==> src/rtl/register_file_pkg.sv <==
// ----------------------------------------------------------------------------
// register_file_pkg
//   Shared constants for the register file: default geometry and the
//   encoding of the step direction carried on inc_dec.
// ----------------------------------------------------------------------------
package register_file_pkg;

    localparam int DEF_WIDTH = 16;
    localparam int DEF_DEPTH = 8;

    // Step direction as seen on the inc_dec pin.
    typedef enum logic {
        INC = 1'b0,
        DEC = 1'b1
    } step_dir_e;

endpackage : register_file_pkg

==> src/rtl/register_cell.sv <==
// ----------------------------------------------------------------------------
// register_cell
//   One WIDTH-bit storage register with a load port and a +/-1 step port.
//   A load takes priority over a step issued in the same cycle.
//
//   Ports
//     clk        rising-edge clock
//     rst        asynchronous active-low clear
//     load       load enable
//     load_data  value written when load=1
//     step_en    step enable
//     step_dir   INC adds one, DEC subtracts one (modulo 2^WIDTH)
//     value      current register contents
// ----------------------------------------------------------------------------
module register_cell
    import register_file_pkg::*;
#(
    parameter int WIDTH = DEF_WIDTH
) (
    input  logic             clk,
    input  logic             rst,
    input  logic             load,
    input  logic [WIDTH-1:0] load_data,
    input  logic             step_en,
    input  step_dir_e        step_dir,
    output logic [WIDTH-1:0] value
);

    logic [WIDTH-1:0] value_next;

    // NOTE: every output of a combinational block gets a default before any
    // branch, so no path leaves it unassigned and no latch is inferred.
    always_comb begin
        value_next = value;
        if (load) begin
            value_next = load_data;
        end else if (step_en) begin
            // Plain modular arithmetic: wrap-around needs no special case.
            value_next = (step_dir == DEC) ? value - 1'b1 : value + 1'b1;
        end
    end

    // NOTE: sequential state is updated with non-blocking assignments so all
    // flops sample their inputs from the same pre-edge values.
    always_ff @(posedge clk or negedge rst) begin
        if (!rst) begin
            value <= '0;
        end else begin
            value <= value_next;
        end
    end

endmodule : register_cell

==> src/rtl/register_file.sv <==
// ----------------------------------------------------------------------------
// register_file
//   DEPTH x WIDTH register file with one write port, one +/-1 step port and
//   two registered read ports. Reads see the post-update value of a register
//   being written or stepped at the same edge. A write and a step aimed at
//   the same register resolve in favour of the write and raise wr_conflict
//   for one cycle. With ZERO_R0=1 register 0 is hard-wired to zero.
//
//   Ports
//     clk          rising-edge clock
//     rst          asynchronous active-low reset
//     we           write enable
//     waddr/wdata  write address / data
//     inc_en       step enable
//     inc_addr     step target
//     inc_dec      step direction: 1 decrement, 0 increment
//     ra_addr      read port A address
//     rb_addr      read port B address
//     ra_data      registered read port A data
//     rb_data      registered read port B data
//     wr_conflict  previous cycle had we and inc_en on the same address
// ----------------------------------------------------------------------------
module register_file
    import register_file_pkg::*;
#(
    parameter int WIDTH   = DEF_WIDTH,
    parameter int DEPTH   = DEF_DEPTH,
    parameter int ZERO_R0 = 1,
    localparam int AW     = $clog2(DEPTH)
) (
    input  logic             clk,
    input  logic             rst,
    input  logic             we,
    input  logic [AW-1:0]    waddr,
    input  logic [WIDTH-1:0] wdata,
    input  logic             inc_en,
    input  logic [AW-1:0]    inc_addr,
    input  logic             inc_dec,
    input  logic [AW-1:0]    ra_addr,
    input  logic [AW-1:0]    rb_addr,
    output logic [WIDTH-1:0] ra_data,
    output logic [WIDTH-1:0] rb_data,
    output logic             wr_conflict
);

    logic [DEPTH-1:0] load_sel;
    logic [DEPTH-1:0] step_sel;
    logic [WIDTH-1:0] values [DEPTH];
    step_dir_e        step_dir;
    logic             conflict_now;
    logic [WIDTH-1:0] ra_next;
    logic [WIDTH-1:0] rb_next;

    assign step_dir = step_dir_e'(inc_dec);

    // A conflict is reported even on register 0, where neither update lands.
    assign conflict_now = we && inc_en && (waddr == inc_addr);

    // ------------------------------------------------------------------
    // Address decode and storage
    // ------------------------------------------------------------------
    for (genvar i = 0; i < DEPTH; i++) begin : g_reg
        localparam bit LOCKED = (ZERO_R0 != 0) && (i == 0);

        // Register 0 stays at its reset value of zero when locked.
        assign load_sel[i] = !LOCKED && we     && (waddr    == AW'(i));
        assign step_sel[i] = !LOCKED && inc_en && (inc_addr == AW'(i));

        register_cell #(
            .WIDTH (WIDTH)
        ) u_cell (
            .clk       (clk),
            .rst       (rst),
            .load      (load_sel[i]),
            .load_data (wdata),
            .step_en   (step_sel[i]),
            .step_dir  (step_dir),
            .value     (values[i])
        );
    end

    // ------------------------------------------------------------------
    // Bypass: a read of a register being updated at this edge returns the
    // value that register will hold after the edge.
    // ------------------------------------------------------------------
    function automatic logic [WIDTH-1:0] post_update(
        input logic [WIDTH-1:0] current,
        input logic             load,
        input logic             step,
        input logic [WIDTH-1:0] load_data,
        input step_dir_e        dir
    );
        logic [WIDTH-1:0] result;
        result = current;
        if (load) begin
            result = load_data;
        end else if (step) begin
            result = (dir == DEC) ? current - 1'b1 : current + 1'b1;
        end
        return result;
    endfunction

    always_comb begin
        ra_next = post_update(values[ra_addr], load_sel[ra_addr],
                              step_sel[ra_addr], wdata, step_dir);
        rb_next = post_update(values[rb_addr], load_sel[rb_addr],
                              step_sel[rb_addr], wdata, step_dir);
    end

    // ------------------------------------------------------------------
    // Output registers
    // ------------------------------------------------------------------
    // NOTE: every flop, storage and output alike, is cleared by the async
    // reset; the storage is individual registers rather than a RAM macro, so
    // a full clear is both possible and required.
    always_ff @(posedge clk or negedge rst) begin
        if (!rst) begin
            ra_data     <= '0;
            rb_data     <= '0;
            wr_conflict <= 1'b0;
        end else begin
            ra_data     <= ra_next;
            rb_data     <= rb_next;
            wr_conflict <= conflict_now;
        end
    end

endmodule : register_file

==> config.mk <==
export PLATFORM = asap7
export DESIGN_NAME = register_file
export DESIGN_NICKNAME = d
export VERILOG_FILES = /design/src/rtl/register_file_pkg.sv /design/src/rtl/register_cell.sv /design/src/rtl/register_file.sv
export SDC_FILE = /design/constraint.sdc
export NUM_CORES = 1
export LEC_CHECK = 0
export ABC_CLOCK_PERIOD_IN_PS = 825
export BUFFER_PORTS_ARGS = -buffer_cell BUFx2_ASAP7_75t_R
export CORE_MARGIN = 1
export CORE_UTILIZATION = 47
export CORNER = TC
export DETAILED_ROUTE_END_ITERATION = 10
export PLACE_DENSITY = 0.77
export SETUP_SLACK_MARGIN = 15.0
export SLEW_MARGIN = 40
export SYNTH_ARGS = -nofsm -noshare
export SYNTH_HDL_FRONTEND = slang
export SYNTH_SLANG_ARGS = --single-unit
==> constraint.sdc <==
# times in ps, capacitances in fF
create_clock -name clk -period 825 [get_ports clk]
set_clock_uncertainty 20 [all_clocks]
set_input_delay 165 -clock clk [delete_from_list [all_inputs] [get_ports clk]]
set_output_delay 165 -clock clk [all_outputs]
set_load 1 [all_outputs]
==> metrics.md, run 1 <==
| Metric | Value |
|---|---|
| Sink Count | `~150` |
| Post-Syn Instances | `1969` |
| Setup violators final | `0` |
| Status | `finished clean` |
| Slew margin rel. | `around 39%` |
| Final WL | `6589 microns` |
| Layout area overhead | `3.924%` |
| DP HPWL | `4714 microns` |
| Crit-path max cell delay | `80 ps` |
| # nets final | `2053` |
| Syn Std Cell Area | `245.3 sq um` |
| Final GP Congestion | `about 0.67` |
| Core area | `516.8 sq um` |
| CTS Hold Bufs | `0` |
| Die H | `24.84 microns` |
| Worst setup path category | `in -> reg` |
| Die area | `617.2 sq um` |
| Leak | `184.9 nW` |
| Pins Over Slew Limit | `0` |
| Initial DRT Pass Iterations | `4` |
| Crit path max fanout | `41` |
| Clock buffer depth | `2` |
| Worst path cell trace | `BUFx2 > INVx3 > AO31x2 > OA222x2 > FAx1 > AND5x1 > AOI21x1 > OR4x1 > NAND2x1 > AO221x1` |
| Setup TNS Final | `0 ps` |
| Post-DRT Antenna Nets | `0` |
| # resized after CTS | `0` |
| # DRC | `0` |
| Commonest non-fill, non-tap cell in the layout | `AO21x1` |
| Port Buffer Count | `65` |
| Total gr overflow | `0` |
| WL/cell | `3.009 microns` |
| Largest net degree at the start of global routing | `83` |
| Clock root buffer | `BUFx8` |
| Synth area leader | `DFFASRHQNx1` |
| All-Layer GR Usage | `between 10% and 20%` |
| Dominant cells by area after synthesis | `DFFASRHQNx1, XNOR2x2, AO21x1, AND2x2, BUFx2` |
| Final min period | `approximately 600 ps` |
| Reg clk slew, reported paths | `13 ps` |
| Slowest cell on crit path | `FAx1` |
| DR WL M3 | `3144 microns` |
| Synth unique cells | `46` |
| Most frequent cells in the layout | `AO21x1, AND2x2, INVx1` |
| Fin. Hold Viols | `0` |
| Max Freq | `roughly 1700 MHz` |
| Initial core utilization | `47.46%` |
| Antenna Cells | `0` |
| Setup crit end kind | `flop` |
| Vias | `19600` |
| Clock latency at the later pin of the worst-skew pair | `83 ps` |
| Pre-CTS setup slack | `149.8 ps` |
| Crit path DAT | `639 ps` |
| Syn Area/Cell | `approximately 0.12 sq um` |
| First-pass GRT wire length | `9636 microns` |
| Hold Path Stages | `2` |
| Share of layout cells above drive strength 1 | `37.69%` |
| Sequential-to-total area share from yosys stat | `22.41%` |
| Worst-Margin Slew | `between 150 and 200 ps` |
| Hold crit path type | `reg -> reg` |
| Setup ws final | `222.5 ps` |
| Post-synth top area share | `22.41%` |
| CTS buffer count | `17` |
| Synth async-reset ratio | `between 90% and 100%` |
| Post-CTS Setup Bufs | `0` |
| WL M4 | `1096 microns` |
| Max-cap violations | `0` |
| WL M2 | `2147 microns` |
| Pwr Density | `5338 nW/um^2` |
| Horiz. Die Dim | `24.84 microns` |
| Num rows | `84` |
| Vias per Instance | `8.948` |
| Final worst-path cycle share | `73.03%` |
| CTS tree | `built` |
| Top sig layer | `M6` |
| Post-synthesis register bit count | `145` |
| Top-Level Pins | `66` |
| WP data required | `862 ps` |
| Warnings, synthesis | `1` |
| Maximum VDD drop | `1.669 mV` |
| Setup repair after global routing missed its margin | `false` |
| H-tree depth | `4` |
| Vias in the first global route | `16650` |
| Crit start category | `primary input` |
| Initial DRC count | `588` |
| Top_reg_cell synth | `DFFASRHQNx1` |
| R2r worst-path depth | `11` |
layer usage:
| layer | up-vias | track usage (%) |
|---|---|---|
| M1 | 6884 | - |
| M2 | 10810 | 29.36 |
| M3 | 1746 | 24.82 |
| M4 | 154 | 4.650 |
| M5 | 6 | 3.436 |
| M6 | 0 | 0 |
| M7 | - | 0 |
cells in the mapped netlist, types with 5 or more instances:
library cell,n
BUFx3,21
OR2x2,23
INVx1,149
AO21x1,213
NOR2x1,39
OR5x1,20
NOR3x1,16
OA21x2,102
OA31x2,21
AO32x1,17
AO22x1,16
AOI211x1,8
BUFx6f,8
NAND3x1,6
AND4x1,65
BUFx4f,5
AO31x2,27
AO211x2,39
AOI21x1,37
FAx1,9
BUFx2,165
XOR2x2,15
AO221x1,7
XNOR2x2,138
OR4x1,57
NAND2x1,112
OR3x1,60
OA211x2,50
OA222x2,12
AND2x2,208
AND3x1,92
AND5x1,28
OAI21x1,11
DFFASRHQNx1,145
worst max-delay path: cells and delay by family:
kind	cells	cell delay [ps]
adders and majority gates	1	80
buffers and inverters	2	127
and+or+nand+nor	3	129
AOI/OAI and AO/OA	4	123
worst paths after layout:
check                                                         to                                  start  slack (ps)
hold / removal             g_reg[5].u_cell.value[15]$_DFFE_PN0P_  g_reg[5].u_cell.value[15]$_DFFE_PN0P_          69
max in group asynchronous  g_reg[3].u_cell.value[10]$_DFFE_PN0P_                                    rst         566
hold reg to reg            g_reg[5].u_cell.value[15]$_DFFE_PN0P_  g_reg[5].u_cell.value[15]$_DFFE_PN0P_          69
setup / recovery                           rb_data[14]$_DFF_PN0_                             rb_addr[0]         222
min in group asynchronous                   ra_data[2]$_DFF_PN0_                                    rst          80
setup reg to reg           g_reg[2].u_cell.value[14]$_DFFE_PN0P_   g_reg[2].u_cell.value[0]$_DFFE_PN0P_         327
flip-flops by register name, indices dropped and copies added (netlist names):
register	cells
ra_data	16
g.u_cell.value	112
wr_conflict	1
rb_data	16
per-stage QoR:
step | utilization, % | hold slack (ps) | total power [W] | instances | cell area (sq um)
after CTS | 49.02 | 68.82 | 0.001347 | 2186 | 253.4
after detailed placement | 47.68 | 68.98 | 0.001082 | 2156 | 246.4
final | 49.32 | 68.98 | 0.001361 | 2190 | 254.9
after global routing | 49.32 | 70.47 | 0.001396 | 2190 | 254.9
after global placement | 47.56 | 67.26 | 0.001070 | 2154 | 245.8
after floorplan | - | 63.53 | 0.001011 | 2113 | 251.6
report_power, final:
part	total [W]	internal, W	switching [W]
clock	0.000264	0.000166	0.0000986
sequential	0.000469	0.000296	0.000173
combinational	0.000627	0.000338	0.000290
total	0.00136	0.000799	0.000561
kinds of logic (layout without fill, tap and decap cells):
family                     after synthesis  after routing  synth area share, %
AOI/OAI and AO/OA                      575            575                29.12
buffers and inverters                  355            264                9.541
DFF                                    145            145                22.41
and+or+nand+nor                        728            728                27.95
adders and majority gates                9              9               0.7490
xor gates and xnor gates               156            156                10.22
other                                    1            145              0.01783
layout make-up:
type                       count  area [sq um]
fill                        2532         261.9
sequential                   145         54.97
timing repair buffer          82         8.106
tap                          168         4.899
tie                          145         6.342
multi-input combinational   1468         166.9
clock inverter                 7        0.5686
clock buffer                  23         6.371
inverter                     152         6.780
(Power assumes the default switching activity.)
==> run 2: changes to the inputs <==
--- a/config.mk
+++ b/config.mk
@@ -5,13 +5,13 @@
 export SDC_FILE = /design/constraint.sdc
 export NUM_CORES = 1
 export LEC_CHECK = 0
-export ABC_CLOCK_PERIOD_IN_PS = 825
+export ABC_CLOCK_PERIOD_IN_PS = 490
 export BUFFER_PORTS_ARGS = -buffer_cell BUFx2_ASAP7_75t_R
 export CORE_MARGIN = 1
 export CORE_UTILIZATION = 47
 export CORNER = TC
 export DETAILED_ROUTE_END_ITERATION = 10
-export PLACE_DENSITY = 0.77
+export PLACE_DENSITY = 0.8
 export SETUP_SLACK_MARGIN = 15.0
 export SLEW_MARGIN = 40
 export SYNTH_ARGS = -nofsm -noshare
==> constraint.sdc (replaced) <==
# times in ps, capacitances in fF
create_clock -name clk -period 490 [get_ports clk]
set_clock_uncertainty 20 [all_clocks]
set_input_delay 98 -clock clk [delete_from_list [all_inputs] [get_ports clk]]
set_output_delay 98 -clock clk [all_outputs]
set_load 1 [all_outputs]
==> run 2 against run 1 <==
  * Sequential share of layout area decreased by 1.0 points
  * Final cell count increased by 6.9%
  * Wire length increased by 2.6%
  * Global-route usage increased by 0.37 points
  * Largest power group unchanged
  * Clock power increased by 69%
  * Critical path depth increased by 1
  * Combinational power increased by 88%
  * Non-clock buffer count increased by 151
==> metrics.md, run 2 (synthesis gave the netlist of run 1 again) <==
| Metric | Value |
|---|---|
| Status | `finished clean` |
| Core area | `516.8 sq um (unchanged)` |
| Initial DRT Pass Iterations | `4 (unchanged)` |
| WP data required | `538 ps (-324 ps)` |
| Final worst-path cycle share | `roughly 95%` |
| Reg-to-reg setup timing slack | `26 ps (-301 ps)` |
| Worst setup path category | `reg -> reg` |
| Sink Count | `145 (unchanged)` |
| Share of layout cells above drive strength 1 | `42.04% (+4.4 points)` |
| # DRC | `0 (unchanged)` |
| WL M2 | `2226 microns (+3.7%)` |
| Setup violators final | `0 (unchanged)` |
| Max Freq | `2155 MHz` |
| Clock latency at the later pin of the worst-skew pair | `96 ps (+12 ps)` |
| Cell mode on critical path | `AO21x1` |
| Num rows | `84 (unchanged)` |
| FF-to-FF End | `g_reg[5].u_cell.value[14]$_DFFE_PN0P_` |
| Largest net degree at the start of global routing | `56 (-33%)` |
| Crit path max fanout | `4 (-90%)` |
| H-tree depth | `4 (unchanged)` |
| Fin. Hold Viols | `0 (unchanged)` |
| Post-DRT Antenna Nets | `0 (unchanged)` |
| Clock root buffer | `BUFx8` |
| Port Buffer Count | `65 (unchanged)` |
| Crit path DAT | `512 ps (-127 ps)` |
| CTS tree | `built` |
| Vias in the first global route | `17520 (+5.2%)` |
| Commonest non-fill, non-tap cell in the layout | `AO21x1` |
| Post-placement cell area | `260.5 sq um (+5.7%)` |
| Final WL | `6759 microns (+2.6%)` |
| Crit start category | `flop` |
| Vias | `20050 (+2.3%)` |
| Fin area | `267.9 sq um (+5.1%)` |
| CTS buffer count | `17 (unchanged)` |
| Max-cap violations | `0 (unchanged)` |
| Top reg by flops | `g.u_cell.value` |
| Reg clk slew, reported paths | `14 ps (about the same)` |
| Final GP Congestion | `0.6717 (-0.21%)` |
| Setup crit end kind | `flop` |
| Horiz. Die Dim | `24.84 microns (unchanged)` |
| Antenna Cells | `0 (unchanged)` |
| Top-Level Pins | `66 (unchanged)` |
| DP HPWL | `5065 microns (+7.5%)` |
| Maximum VDD drop | `2.778 mV (+66%)` |
| Clock buffer depth | `2 (unchanged)` |
| Post-CTS Setup Bufs | `0 (unchanged)` |
| Worst path cell trace | `INVx1 > FAx1 > OR4x1 > AND2x2 > OR5x1 > AO22x1 > AO21x1 > AND5x1 > OA21x2 > XNOR2x2 > AO21x1` |
| RR Startpoint | `g_reg[5].u_cell.value[1]$_DFFE_PN0P_` |
| First-pass GRT wire length | `9945 microns (+3.2%)` |
| Layout area overhead | `9.232%` |
| CTS Hold Bufs | `0 (unchanged)` |
| Most frequent cells in the layout | `AO21x1, AND2x2, INVx1` |
| Max reg flops | `112 (unchanged)` |
| R2r worst-path depth | `11 (unchanged)` |
| Worst-Margin Slew | `150.0 ps (-46.15 ps)` |
| Pwr Density | `8928 nW/um^2 (+67%)` |
| WL/cell | `2.886 microns (-4.1%)` |
| Fin util | `51.84% (+2.5 points)` |
| Initial core utilization | `47.46% (unchanged)` |
| Die H | `24.84 microns (unchanged)` |
| Vias per Instance | `8.559 (-4.3%)` |
| Pins Over Slew Limit | `0 (unchanged)` |
| Setup TNS Final | `0 ps (unchanged)` |
| Hold crit path type | `in -> async` |
| # nets final | `2204 (+7.4%)` |
| # resized after CTS | `0 (unchanged)` |
| Top Registers | `g.u_cell.value x112, ra_data x16, rb_data x16` |
| Setup ws final | `25.96 ps (-196.5 ps)` |
| Initial DRC count | `603 (+2.6%)` |
| Pre-CTS setup slack | `-4.981 ps (-154.8 ps)` |
| Final min period | `464.0 ps` |
| Crit-path max cell delay | `67 ps (-13 ps)` |
| All-Layer GR Usage | `13.09% (+0.37 points)` |
| Leak | `202.0 nW (+9.2%)` |
| Slew margin rel. | `53.14% (+14 points)` |
| Die area | `617.2 sq um (unchanged)` |
| WHS | `14.79 ps (-54.20 ps)` |
| Slowest cell on crit path | `DFFASRHQNx1` |
| DR WL M3 | `3298 microns (+4.9%)` |
| Total gr overflow | `0 (unchanged)` |
| Setup repair after global routing missed its margin | `false` |
| WL M4 | `1074 microns (-2.0%)` |
-- run 2: changes by cell type in the layout (fill, tap and decap cells not counted) --
cell | previous run | this run
BUFx6f | 3 | 20
AND2x4 | 1 | 2
BUFx3 | 8 | 145
BUFx2 | 64 | 69
AND2x2 | 208 | 207
INVx5 | 1 | 0
BUFx10 | 4 | 3
BUFx24 | 2 | 0
BUFx16f | 20 | 17
BUFx8 | 2 | 5
INVx4 | 3 | 1
INVx3 | 7 | 6
-- run 2: worst max-delay path by stage --
stage                                                     from                               endpoint  depth (start not counted)
after floorplan                                     ra_addr[0]                  ra_data[12]$_DFF_PN0_                         15
after global routing      g_reg[5].u_cell.value[1]$_DFFE_PN0P_  g_reg[5].u_cell.value[14]$_DFFE_PN0P_                         11
after CTS                 g_reg[5].u_cell.value[0]$_DFFE_PN0P_  g_reg[5].u_cell.value[14]$_DFFE_PN0P_                         11
after detailed placement                            rb_addr[0]                   rb_data[9]$_DFF_PN0_                         12
after global placement                              rb_addr[0]                   rb_data[9]$_DFF_PN0_                         12
final                     g_reg[5].u_cell.value[1]$_DFFE_PN0P_  g_reg[5].u_cell.value[14]$_DFFE_PN0P_                         11
-- run 2: area by class of cell --
type	instances	area, sq um
sequential	145	54.97
inverter	152	6.780
timing repair buffer	233	21.01
tie	145	6.342
multi-input combinational	1468	166.9
clock inverter	3	0.2187
clock buffer	28	6.780
tap	168	4.899
fill	2516	248.9
-- run 2: stage by stage --
| step | instances | total power (W) |
|---|---|---|
| after detailed placement | 2309 | 0.001925 |
| final | 2342 | 0.002392 |
| after global placement | 2309 | 0.001902 |
| after global routing | 2342 | 0.002451 |
| after CTS | 2340 | 0.002369 |
| after floorplan | 2113 | 0.001705 |
-- run 2: routing by layer --
metal  part of all wire [%]  track usage, %
M7                        0               0
M5                      2.4           2.925
M4                       16           5.321
M3                       49           26.23
M6                        0               0
M2                       33           29.39
-- run 2: where the power goes --
| part | internal, W | total (W) | switching [W] |
|---|---|---|---|
| clock | 0.000288 | 0.000445 | 0.000157 |
| sequential | 0.000497 | 0.000762 | 0.000265 |
| combinational | 0.000645 | 0.00118 | 0.000539 |
| total | 0.00143 | 0.00239 | 0.000961 |
-- run 2: worst max-delay path: cells and delay by family (launching register included) --
family          cells  cell delay, ps
fa+ha+maj           1              43
simple gates        4             140
compound gates      4             108
flops               1              67
xor+xnor            1              28
buf+inv             1              33
==> run 3: changes to the inputs <==
--- a/config.mk
+++ b/config.mk
@@ -10,6 +10,7 @@
 export CORE_MARGIN = 1
 export CORE_UTILIZATION = 47
 export CORNER = TC
+export CTS_BUF_LIST = BUFx16f_ASAP7_75t_R
 export DETAILED_ROUTE_END_ITERATION = 10
 export PLACE_DENSITY = 0.8
 export SETUP_SLACK_MARGIN = 15.0
==> run 3 against run 2 <==
  * Critical path depth unchanged
  * Die area unchanged
  * Non-clock buffer count decreased by 1
  * Combinational power about the same
  * Flip-flop and latch count unchanged
  * Power decreased by 1.8%
  * Sequential share of layout area increased by 0.064 points
  * Core utilization decreased by 0.16 points
  * Fmax about the same
  * Critical endpoint unchanged
  * Highest routed layer is now M6
==> metrics.md, run 3 (synthesis gave the netlist of run 1 again) <==
| Metric | Value |
|---|---|
| Status | `finished clean` |
| Sw Share | `40.96% (+0.76 points)` |
| Pins Over Slew Limit | `0 (unchanged)` |
| Vias | `19870 (-0.89%)` |
| Horiz. Die Dim | `24.84 microns (unchanged)` |
| Total net switching power | `0.0009617 W (about the same)` |
| Initial DRC count | `596 (-1.2%)` |
| CTS Hold Bufs | `0 (unchanged)` |
| Setup violators final | `0 (unchanged)` |
| Max-cap violations | `0 (unchanged)` |
| DR WL M3 | `3292 microns (-0.18%)` |
| Die H | `24.84 microns (unchanged)` |
| Maximum VDD drop | `2.852 mV (+2.7%)` |
| Crit path DAT | `491 ps (-21 ps)` |
| Vias in the first global route | `17500 (-0.11%)` |
| Worst setup path category | `reg -> reg` |
| Final WL | `6743 microns (-0.24%)` |
| # DRC | `0 (unchanged)` |
| Internal | `0.001386 W (-3.1%)` |
| Cell mode on critical path | `AO21x1` |
| Num rows | `84 (unchanged)` |
| Port Buffer Count | `65 (unchanged)` |
| Initial DRT Pass Iterations | `6 (+2)` |
| Final GP Congestion | `0.6717 (unchanged)` |
| Clock root buffer | `BUFx16f` |
| Reg clk slew, reported paths | `13 ps (about the same)` |
| Top reg by flops | `g.u_cell.value` |
| Final min period | `463.7 ps (-0.3151 ps)` |
| Sink Count | `145 (unchanged)` |
| CTS buffer count | `17 (unchanged)` |
| Post-DRT Antenna Nets | `0 (unchanged)` |
| H-tree depth | `4 (unchanged)` |
| Worst path cell trace | `INVx1 > FAx1 > OR4x1 > AND2x2 > OR5x1 > AO22x1 > AO21x1 > AND5x1 > OA21x2 > XNOR2x2 > AO21x1` |
| Die area | `617.2 sq um (unchanged)` |
| Setup crit end kind | `flop` |
| Slowest cell on crit path | `DFFASRHQNx1` |
| Total gr overflow | `0 (unchanged)` |
| Clk pwr share | `17.1% (-1.5 points)` |
| Crit-path max cell delay | `67 ps (about the same)` |
| Clock buffer depth | `2 (unchanged)` |
| All-Layer GR Usage | `13.07% (-0.013 points)` |
| # nets final | `2203 (-0.045%)` |
| Crit start category | `flop` |
| Antenna Cells | `0 (unchanged)` |
| Combinational power share | `50.4% (+0.9 points)` |
| Share of layout cells above drive strength 1 | `41.79% (-0.26 points)` |
| Initial core utilization | `47.46% (unchanged)` |
| Vias per Instance | `8.487 (-0.85%)` |
| WL/cell | `2.880 microns (-0.19%)` |
| Top Registers | `g.u_cell.value x112, ra_data x16, rb_data x16` |
| Post-placement cell area | `260.5 sq um (unchanged)` |
| Pwr Density | `8791 nW/um^2 (-1.5%)` |
| Hold crit path type | `in -> async` |
| Fin area | `267.1 sq um (-0.31%)` |
| Slew margin rel. | `52.51% (-0.63 points)` |
| Worst-Margin Slew | `152.0 ps (+2.006 ps)` |
| Setup TNS Final | `0 ps (unchanged)` |
| Commonest non-fill, non-tap cell in the layout | `AO21x1` |
| CTS tree | `built` |
| WP data required | `517 ps (-21 ps)` |
| Setup repair after global routing missed its margin | `false` |
| Max Freq | `2156 MHz (about the same)` |
| WL M4 | `1064 microns (-0.93%)` |
| Core area | `516.8 sq um (unchanged)` |
| # resized after CTS | `0 (unchanged)` |
| Crit path max fanout | `4 (unchanged)` |
| Most frequent cells in the layout | `AO21x1, AND2x2, INVx1` |
| Fin. Hold Viols | `0 (unchanged)` |
| DP HPWL | `5065 microns (unchanged)` |
| Max reg flops | `112 (unchanged)` |
| Largest net degree at the start of global routing | `56 (unchanged)` |
| Layout area overhead | `8.893%` |
| First-pass GRT wire length | `9943 microns (about the same)` |
| Final worst-path cycle share | `94.64% (about the same)` |
| Sequential share of power | `32.5% (+0.6 points)` |
| WL M2 | `2218 microns (-0.36%)` |
| Leak | `200.7 nW (-0.63%)` |
| Clock latency at the later pin of the worst-skew pair | `70 ps (-26 ps)` |
| Top-Level Pins | `66 (unchanged)` |
| Post-CTS Setup Bufs | `0 (unchanged)` |
==> run 3: path summary, 6_finish.rpt <==
check                                                       from  cells past startpoint                                    end  slack, ps
min in group clk                                              we                      2                  wr_conflict$_DFF_PN0_         54
max in group asynchronous                                    rst                      2  g_reg[7].u_cell.value[10]$_DFFE_PN0P_        329
min                                                          rst                      1   g_reg[5].u_cell.value[6]$_DFFE_PN0P_         22
max reg2reg                 g_reg[5].u_cell.value[0]$_DFFE_PN0P_                     11  g_reg[5].u_cell.value[14]$_DFFE_PN0P_         26
min reg2reg                g_reg[5].u_cell.value[15]$_DFFE_PN0P_                      2  g_reg[5].u_cell.value[15]$_DFFE_PN0P_         73
max                         g_reg[5].u_cell.value[0]$_DFFE_PN0P_                     11  g_reg[5].u_cell.value[14]$_DFFE_PN0P_         26
==> run 3: metal layers <==
metal / share of wire, % / track usage [%]
M2: 33 / 29.46
M3: 49 / 26.24
M4: 16 / 5.057
M5: 2.4 / 3.037
M6: 0.030 / 0
M7: 0 / 0
==> run 3: cell type report <==
class                   count  area [sq um]
inverters                 152         6.780
multi-input cells        1468         166.9
repair buffers            232         20.94
tie cells                 145         6.342
clock inverters            14        0.7873
clock buffers              17         5.453
fillers                  2524         249.8
well taps                 168         4.899
flip-flops and latches    145         54.97
==> run 3: through the flow <==
| stage | util, % | total power, W | setup slack [ps] | cells | hold slack [ps] |
|---|---|---|---|---|---|
| after floorplan | - | 0.001705 | 3.045 | 2113 | 56.84 |
| after global placement | 50.41 | 0.001902 | 1.207 | 2309 | 70.63 |
| after detailed placement | 50.41 | 0.001925 | -4.981 | 2309 | 71.29 |
| after CTS | 51.61 | 0.002327 | 30.42 | 2340 | 35.33 |
| after global routing | 51.68 | 0.002408 | 16.51 | 2341 | 19.42 |
| final | 51.68 | 0.002348 | 26.28 | 2341 | 21.63 |
==> run 3: critical path, delay by kind of cell, from the launching register on <==
family | cells | cell delay (ps)
AO/OA/AOI/OAI | 4 | 108
XOR/XNOR | 1 | 28
adder cells (fa/ha/maj) | 1 | 44
buffers and inverters | 1 | 33
flip-flops | 1 | 67
AND/OR/NAND/NOR | 4 | 140
==> run 3: power groups by stage <==
stage,combinational [W],clock [W],sequential (W)
6_report,0.00118,0.000402,0.000762
2_1_floorplan,0.00112,0,0.000586
4_1_cts,0.00117,0.000404,0.000752
3_5_place_dp,0.00117,0,0.000757
5_1_grt,0.00122,0.000416,0.000768
3_3_place_gp,0.00115,0,0.000752
